--- config.mk ---
export PLATFORM = asap7
export DESIGN_NAME = mips_multicycle
export DESIGN_NICKNAME = d
export VERILOG_FILES = /design/src/rtl/mips_pkg.sv /design/src/rtl/mc_control.sv /design/src/rtl/mips_multicycle.sv
export SDC_FILE = /design/constraint.sdc
export NUM_CORES = 2
export LEC_CHECK = 0
export ABC_AREA = 1
export ABC_CLOCK_PERIOD_IN_PS = 710
export BUFFER_PORTS_ARGS = -buffer_cell BUFx2_ASAP7_75t_R
export CAP_MARGIN = 20
export CORE_UTILIZATION = 60
export CORNER = BC
export DETAILED_ROUTE_END_ITERATION = 6
export PLACE_DENSITY = 0.86
export SLEW_MARGIN = 20
export SYNTH_ARGS = -nofsm -noshare
export SYNTH_HDL_FRONTEND = slang
export SYNTH_HIERARCHICAL = 1
export SYNTH_MINIMUM_KEEP_SIZE = 0
export SYNTH_SLANG_ARGS = --single-unit
--- constraint.sdc ---
# times in ps, capacitances in fF
create_clock -name clk -period 710 [get_ports clk]
set_input_delay 106.5 -clock clk [delete_from_list [all_inputs] [get_ports clk]]
set_output_delay 106.5 -clock clk [all_outputs]
set_load 2 [all_outputs]
--- src/rtl/mips_pkg.sv ---
// Shared constants and types for the multi-cycle MIPS core: opcodes, functs,
// ALU operations, ALU source-B selects and the controller state encoding.
package mips_pkg;

  localparam logic [5:0] OP_RTYPE = 6'h00;
  localparam logic [5:0] OP_LW    = 6'h23;
  localparam logic [5:0] OP_SW    = 6'h2B;
  localparam logic [5:0] OP_BEQ   = 6'h04;
  localparam logic [5:0] OP_ADDI  = 6'h08;
  localparam logic [5:0] OP_J     = 6'h02;

  localparam logic [5:0] FN_ADD = 6'h20;
  localparam logic [5:0] FN_SUB = 6'h22;
  localparam logic [5:0] FN_AND = 6'h24;
  localparam logic [5:0] FN_OR  = 6'h25;
  localparam logic [5:0] FN_SLT = 6'h2A;

  typedef enum logic [2:0] {ALU_ADD, ALU_SUB, ALU_AND, ALU_OR, ALU_SLT} aluop_t;

  typedef enum logic [1:0] {SRCB_B, SRCB_FOUR, SRCB_IMM, SRCB_IMM4} srcb_t;

  typedef enum logic [3:0] {
    S_FETCH, S_DECODE, S_MEMADR, S_MEMRD, S_MEMWB, S_MEMWR, S_EXEC,
    S_ALUWB, S_ADDIEX, S_ADDIWB, S_BRANCH, S_JUMP, S_ERROR
  } state_t;

  function automatic logic rtype_legal(input logic [5:0] fn);
    return (fn == FN_ADD) || (fn == FN_SUB) || (fn == FN_AND) ||
           (fn == FN_OR)  || (fn == FN_SLT);
  endfunction

  function automatic aluop_t funct_to_aluop(input logic [5:0] fn);
    case (fn)
      FN_SUB:  return ALU_SUB;
      FN_AND:  return ALU_AND;
      FN_OR:   return ALU_OR;
      FN_SLT:  return ALU_SLT;
      default: return ALU_ADD;
    endcase
  endfunction

endpackage

--- src/rtl/mc_control.sv ---
// Multi-cycle controller: sequences each instruction through its states and
// owns the registered memory request, write strobe and sticky illegal flag.
module mc_control
  import mips_pkg::*;
(
  input  logic       clk,
  input  logic       reset,
  input  logic [5:0] opcode,
  input  logic [5:0] funct,
  input  logic       mem_ready,
  output logic       mem_req,
  output logic       mem_we,
  output logic       illegal,
  output logic       irwrite,
  output logic       pcinc,
  output logic       abwrite,
  output logic       aluoutwrite,
  output logic       mdrwrite,
  output logic       regwrite,
  output logic       regdst,
  output logic       memtoreg,
  output logic       iord,
  output logic       alusrca,
  output logic       branch,
  output logic       jump,
  output logic       retire,
  output srcb_t      alusrcb,
  output aluop_t     aluop
);

  state_t state;
  logic   done;

  assign done = mem_req & mem_ready;

  // mem_req is computed for the state being entered, so it is already high in
  // the first cycle of FETCH/MEMRD/MEMWR except straight after reset.
  always_ff @(posedge clk or negedge reset) begin
    if (!reset) begin
      state   <= S_FETCH;
      mem_req <= 1'b0;
      mem_we  <= 1'b0;
      illegal <= 1'b0;
    end else begin
      case (state)
        S_FETCH: begin
          if (done) begin
            state   <= S_DECODE;
            mem_req <= 1'b0;
          end else begin
            mem_req <= 1'b1;
          end
        end
        S_DECODE: begin
          case (opcode)
            OP_LW, OP_SW: state <= S_MEMADR;
            OP_BEQ:       state <= S_BRANCH;
            OP_ADDI:      state <= S_ADDIEX;
            OP_J:         state <= S_JUMP;
            OP_RTYPE: begin
              if (rtype_legal(funct)) begin
                state <= S_EXEC;
              end else begin
                state   <= S_ERROR;
                illegal <= 1'b1;
              end
            end
            default: begin
              state   <= S_ERROR;
              illegal <= 1'b1;
            end
          endcase
        end
        S_MEMADR: begin
          state   <= (opcode == OP_SW) ? S_MEMWR : S_MEMRD;
          mem_req <= 1'b1;
          mem_we  <= (opcode == OP_SW);
        end
        S_MEMRD: begin
          if (done) begin
            state   <= S_MEMWB;
            mem_req <= 1'b0;
          end
        end
        S_MEMWR: begin
          if (done) begin
            state  <= S_FETCH;
            mem_we <= 1'b0;
          end
        end
        S_EXEC:   state <= S_ALUWB;
        S_ADDIEX: state <= S_ADDIWB;
        S_MEMWB, S_ALUWB, S_ADDIWB, S_BRANCH, S_JUMP: begin
          state   <= S_FETCH;
          mem_req <= 1'b1;
        end
        S_ERROR: begin
          mem_req <= 1'b0;
          mem_we  <= 1'b0;
          illegal <= 1'b1;
        end
        default: state <= S_ERROR;
      endcase
    end
  end

  always_comb begin
    irwrite     = 1'b0;
    pcinc       = 1'b0;
    abwrite     = 1'b0;
    aluoutwrite = 1'b0;
    mdrwrite    = 1'b0;
    regwrite    = 1'b0;
    regdst      = 1'b0;
    memtoreg    = 1'b0;
    iord        = 1'b0;
    alusrca     = 1'b0;
    branch      = 1'b0;
    jump        = 1'b0;
    retire      = 1'b0;
    alusrcb     = SRCB_B;
    aluop       = ALU_ADD;
    case (state)
      S_FETCH: begin
        irwrite = done;
        pcinc   = done;
        alusrcb = SRCB_FOUR;
      end
      S_DECODE: begin
        abwrite     = 1'b1;
        aluoutwrite = 1'b1;
        alusrcb     = SRCB_IMM4;
      end
      S_MEMADR, S_ADDIEX: begin
        aluoutwrite = 1'b1;
        alusrca     = 1'b1;
        alusrcb     = SRCB_IMM;
      end
      S_MEMRD: begin
        iord     = 1'b1;
        mdrwrite = done;
      end
      S_MEMWB: begin
        regwrite = 1'b1;
        memtoreg = 1'b1;
        retire   = 1'b1;
      end
      S_MEMWR: begin
        iord   = 1'b1;
        retire = done;
      end
      S_EXEC: begin
        aluoutwrite = 1'b1;
        alusrca     = 1'b1;
        aluop       = funct_to_aluop(funct);
      end
      S_ALUWB: begin
        regwrite = 1'b1;
        regdst   = 1'b1;
        retire   = 1'b1;
      end
      S_ADDIWB: begin
        regwrite = 1'b1;
        retire   = 1'b1;
      end
      S_BRANCH: begin
        branch = 1'b1;
        retire = 1'b1;
      end
      S_JUMP: begin
        jump   = 1'b1;
        retire = 1'b1;
      end
      default: ;
    endcase
  end

endmodule

--- src/rtl/mips_multicycle.sv ---
// Multi-cycle MIPS core on one shared request/ready memory port: datapath,
// register file and ALU, sequenced by mc_control.
module mips_multicycle
  import mips_pkg::*;
#(
  parameter logic [31:0] RESET_PC = 32'h0000_0000,
  parameter int unsigned CNT_W    = 32
) (
  input  logic             clk,
  input  logic             reset,
  output logic             mem_req,
  output logic             mem_we,
  output logic [31:0]      mem_addr,
  output logic [31:0]      mem_wdata,
  input  logic [31:0]      mem_rdata,
  input  logic             mem_ready,
  output logic [31:0]      pc,
  output logic             illegal,
  output logic [CNT_W-1:0] instret
);

  logic [31:0] ir, mdr, a, b, aluout;
  logic [31:0] rf [32];
  logic [31:0] signimm, srca, srcb, alu_y, wdata;
  logic [4:0]  rs, rt, rd, wreg;

  logic   irwrite, pcinc, abwrite, aluoutwrite, mdrwrite, regwrite;
  logic   regdst, memtoreg, iord, alusrca, branch, jump, retire;
  srcb_t  alusrcb;
  aluop_t aluop;

  mc_control u_control (
    .clk         (clk),
    .reset       (reset),
    .opcode      (ir[31:26]),
    .funct       (ir[5:0]),
    .mem_ready   (mem_ready),
    .mem_req     (mem_req),
    .mem_we      (mem_we),
    .illegal     (illegal),
    .irwrite     (irwrite),
    .pcinc       (pcinc),
    .abwrite     (abwrite),
    .aluoutwrite (aluoutwrite),
    .mdrwrite    (mdrwrite),
    .regwrite    (regwrite),
    .regdst      (regdst),
    .memtoreg    (memtoreg),
    .iord        (iord),
    .alusrca     (alusrca),
    .branch      (branch),
    .jump        (jump),
    .retire      (retire),
    .alusrcb     (alusrcb),
    .aluop       (aluop)
  );

  assign rs        = ir[25:21];
  assign rt        = ir[20:16];
  assign rd        = ir[15:11];
  assign signimm   = {{16{ir[15]}}, ir[15:0]};
  assign wreg      = regdst ? rd : rt;
  assign wdata     = memtoreg ? mdr : aluout;
  assign mem_addr  = iord ? aluout : pc;
  assign mem_wdata = b;

  always_comb begin
    srca = alusrca ? a : pc;
    case (alusrcb)
      SRCB_FOUR: srcb = 32'd4;
      SRCB_IMM:  srcb = signimm;
      SRCB_IMM4: srcb = {signimm[29:0], 2'b00};
      default:   srcb = b;
    endcase
    case (aluop)
      ALU_SUB: alu_y = srca - srcb;
      ALU_AND: alu_y = srca & srcb;
      ALU_OR:  alu_y = srca | srcb;
      ALU_SLT: alu_y = {31'd0, $signed(srca) < $signed(srcb)};
      default: alu_y = srca + srcb;
    endcase
  end

  always_ff @(posedge clk or negedge reset) begin
    if (!reset) begin
      pc      <= RESET_PC;
      ir      <= '0;
      mdr     <= '0;
      a       <= '0;
      b       <= '0;
      aluout  <= '0;
      instret <= '0;
      for (int unsigned i = 0; i < 32; i++) rf[i] <= '0;
    end else begin
      if (irwrite) ir <= mem_rdata;
      if (mdrwrite) mdr <= mem_rdata;
      if (pcinc) begin
        pc <= alu_y;
      end else if (branch && (a == b)) begin
        pc <= aluout;
      end else if (jump) begin
        pc <= {pc[31:28], ir[25:0], 2'b00};
      end
      if (abwrite) begin
        a <= rf[rs];
        b <= rf[rt];
      end
      if (aluoutwrite) aluout <= alu_y;
      // $0 is never written, so it reads as zero without a read-side mux.
      if (regwrite && (wreg != 5'd0)) rf[wreg] <= wdata;
      if (retire) instret <= instret + CNT_W'(1);
    end
  end

endmodule

==> metrics.yaml <==
outcome: "finished, violations left"
violations: "max-slew violations"
wl_m4_um: 7900
swShare_pct: 47.7
grt_max_degree: 116
p_comb_share_pct: 66.6
crit_path_max_incr_delay_ps: 75
max_freq_mhz: 1750
cts_buffer_depth: 3
maxCapViolCount: 0
drc_errors: 0
setup_viol: 0
grt_pass1_wl_um: 51300
rsz0062_at_grt: "no"
ctsHtreeMaxLevel: 2
arrival_ps: 636
wl_m3_um: 17000
synth_cell_types: 51
coreArea_mm2: 0.00204
wl_per_cell_um: 3.18
final.setup.tns_ps: 0
ys_async_sr_fraction_pct: 100
cts-buffers-inserted: 60
synth-seq-area-share_pct: 37.6
syn_inst: 9921
cts_resized: 0
post-route-period-util_pct: 80.6
post-cts-setup-buffer-count: 0
power_mw: 21.1
gr-total-overflow: 0
min_path_type: "primary input to flop"
power.density_mw_per_mm2: 16300
hold_start: "mem_rdata[4]"
final_hold_viol_count: 0
internal_power_mw: 11.1
synth_seq_cells: 1223
slew_headroom_pct: -22.8
placementRows: 167
start_util_pct: 60.4
switchingPower_mw: 10.1
cts_tree: "built"
crit_chain: "INVx8 -> NOR2x2 -> NAND2x2 -> OA21x2 -> NAND2x1 -> NAND2x2 -> NOR2x1 -> NOR2x2 -> INVx1 -> FAx1 -> INVx1 -> FAx1 -> INVx1 -> NOR3x1 -> NOR2x1 -> OAI21x1 -> XOR2x2 -> OAI22x1 -> NOR3x1 -> OAI21x1"
slew_violations: 54
synth_top_flop_cell: "DFFASRHQNx1"
hold_depth: 2
peakVddDrop_mv: 7.54
synth_area_per_cell_um2: 0.124
cts_hold_buffers: 0
period_needed_ps: 572
syn-cell-area_mm2: 0.00123
final_common_cell: "AO21x1"
p_leak_nw: 655
ant_nets: 0
crit_type: "flop to flop"
num_io_pins: 166
crit_required_ps: 774
worst_r2r_path_depth: 20
insertion_delay_ps: 93
routed_wl_um: 35400
cts_sinks: 1223
ys_warn_count: 33
drtIter0Drc: 2919
die_height_um: 47.4
port_buffers: 165
grt_usage_pct: 18.2
cp-end-kind: "flop"
place_congestion: 0.684
die_x_um: 47.4
cp_slowest_cell: "DFFASRHQNx1"
antenna_cells: 0
final_cell_mix: "AO21x1 (2555), DFFASRHQNx1 (1223), TIEHIx1 (1223)"
clkPwrFrac_pct: 10.9
worst-path-max-fanout: 12
drt_pass1_iterations: 6
start_kind: "flop"
syn_to_final_growth_pct: 5.41
via_per_inst: 8.79
worstMarginPinSlew_ps: 393
clk_pin_slew_ps: 17
first_global_vias: 85700
via_count: 98000
min_to: "ir[4]"
path_common_cell: "INVx1"
nets: 10700
placed_cell_area_mm2: 0.00127
cts_root_buf: "BUFx16f"
m2Wirelength_um: 8910
worstReg2RegStart: "u_control/state[0]"
dp_hpwl_um: 22300
crit-reg2reg-capture: "pc[15]"
skew_ps: 20.8
seqPwrFrac_pct: 22.5
drive_gt1_share_pct: 17.7
postLayoutCellArea_mm2: 0.00130
dieArea_mm2: 0.00224
reg2reg_slack_ps: 138
## through the flow
| step | worst slack, ps | cells | hold WS (ps) | utilization, % |
|---|---|---|---|---|
| after floorplan | 251 | 11100 | 37.9 | - |
| after global placement | 161 | 11000 | 40.5 | 61.9 |
| after detailed placement | 155 | 11000 | 40.6 | 62.0 |
| after CTS | 148 | 11100 | 7.28 | 63.6 |
| after global routing | 130 | 11100 | 25.5 | 63.7 |
| final | 138 | 11100 | 26.0 | 63.7 |
## registers in the layout (all words and copies together) (netlist names)
name / cells
instret: 32
u_control/state: 4
a: 32
mdr: 32
u_control/mem_req: 1
rf: 992
u_control/illegal: 1
pc: 32
ir: 32
u_control/mem_we: 1
mem_wdata: 32
aluout: 32
## cell usage after synthesis, types with 5 or more instances
| master | number | area [µm²] |
|---|---|---|
| AO21x1 | 2555 | 224 |
| DFFASRHQNx1 | 1223 | 464 |
| NOR2x1 | 1183 | 103 |
| OA21x2 | 1040 | 106 |
| INVx1 | 919 | 40.2 |
| NAND2x1 | 871 | 76.2 |
| BUFx2 | 813 | 59.3 |
| OAI21x1 | 316 | 36.9 |
| AOI21x1 | 149 | 17.4 |
| AND3x1 | 120 | 10.5 |
| AND2x2 | 85 | 7.44 |
| OA211x2 | 84 | 9.80 |
| AO32x1 | 72 | 8.40 |
| XOR2x2 | 64 | 10.3 |
| NAND2x2 | 61 | 8.89 |
| OAI22x1 | 61 | 8.89 |
| NAND3x1 | 56 | 8.98 |
| NOR2x2 | 46 | 6.71 |
| NOR3x1 | 32 | 5.13 |
| AO22x1 | 22 | 2.89 |
| XNOR2x2 | 18 | 2.89 |
| INVx2 | 17 | 0.991 |
| AND4x1 | 15 | 1.53 |
| AND5x1 | 9 | 1.05 |
| AO221x1 | 9 | 1.31 |
| AND2x4 | 8 | 1.17 |
| BUFx12f | 8 | 2.10 |
| AOI211x1 | 7 | 1.22 |
| BUFx6f | 7 | 1.02 |
| AO21x2 | 6 | 0.612 |
| BUFx3 | 5 | 0.437 |
| OR2x2 | 5 | 0.437 |
## power by group through the flow
stage	clock, mW	combinational, mW	sequential, mW
final	2.30	14.1	4.76
after global routing	2.35	14.4	4.80
after CTS	2.28	13.7	4.73
after detailed placement	0	13.7	4.78
after global placement	0	13.5	4.76
after floorplan	0	12.3	4.54
## cells by family after synthesis
kind of cell	synth area share (%)
AO/OA/AOI/OAI	33.9
AND/OR/NAND/NOR	18.8
buffers and inverters	8.53
flip-flops	37.6
XOR/XNOR	1.11
adder cells (fa/ha/maj)	0.0709
other	0.00709
## layer usage
metal	global-route usage, %	share of wire [%]	vias to the layer above
M7	0.0686	0.051	-
M6	0.0164	0.17	9
M5	4.70	4.3	69
M4	8.14	22	1096
M3	37.0	48	11600
M2	39.8	25	52000
M1	-	-	33300
## critical path, delay by kind of cell, from the launching register on
kind,cells,cell delay (ps)
xor gates and xnor gates,1,26
and+or+nand+nor,9,237
DFF,1,75
buffers and inverters,4,72
AOI/OAI and AO/OA,4,71
adders and majority gates,2,57
## worst max-delay path by stage
stage	start	end	slack [ps]	cells past startpoint
after floorplan	u_control/state[3]	pc[31]	251	22
after global placement	u_control/state[0]	pc[31]	161	21
after detailed placement	u_control/state[0]	aluout[31]	155	21
after CTS	u_control/state[0]	pc[23]	148	21
after global routing	u_control/state[0]	pc[31]	130	21
final	u_control/state[0]	pc[15]	138	20
## cell type report
cell class / count / area [µm²]
Fill cell: 9963 / 742
Clock buffer: 96 / 32.1
Sequential cell: 1223 / 464
Inverter: 942 / 42.1
Tie cell: 1223 / 53.5
Clock inverter: 14 / 1.71
Tap cell: 418 / 12.2
Multi-Input combinational cell: 6916 / 666
Timing Repair Buffer: 310 / 29.4
Power figures use the tool's default switching activity.
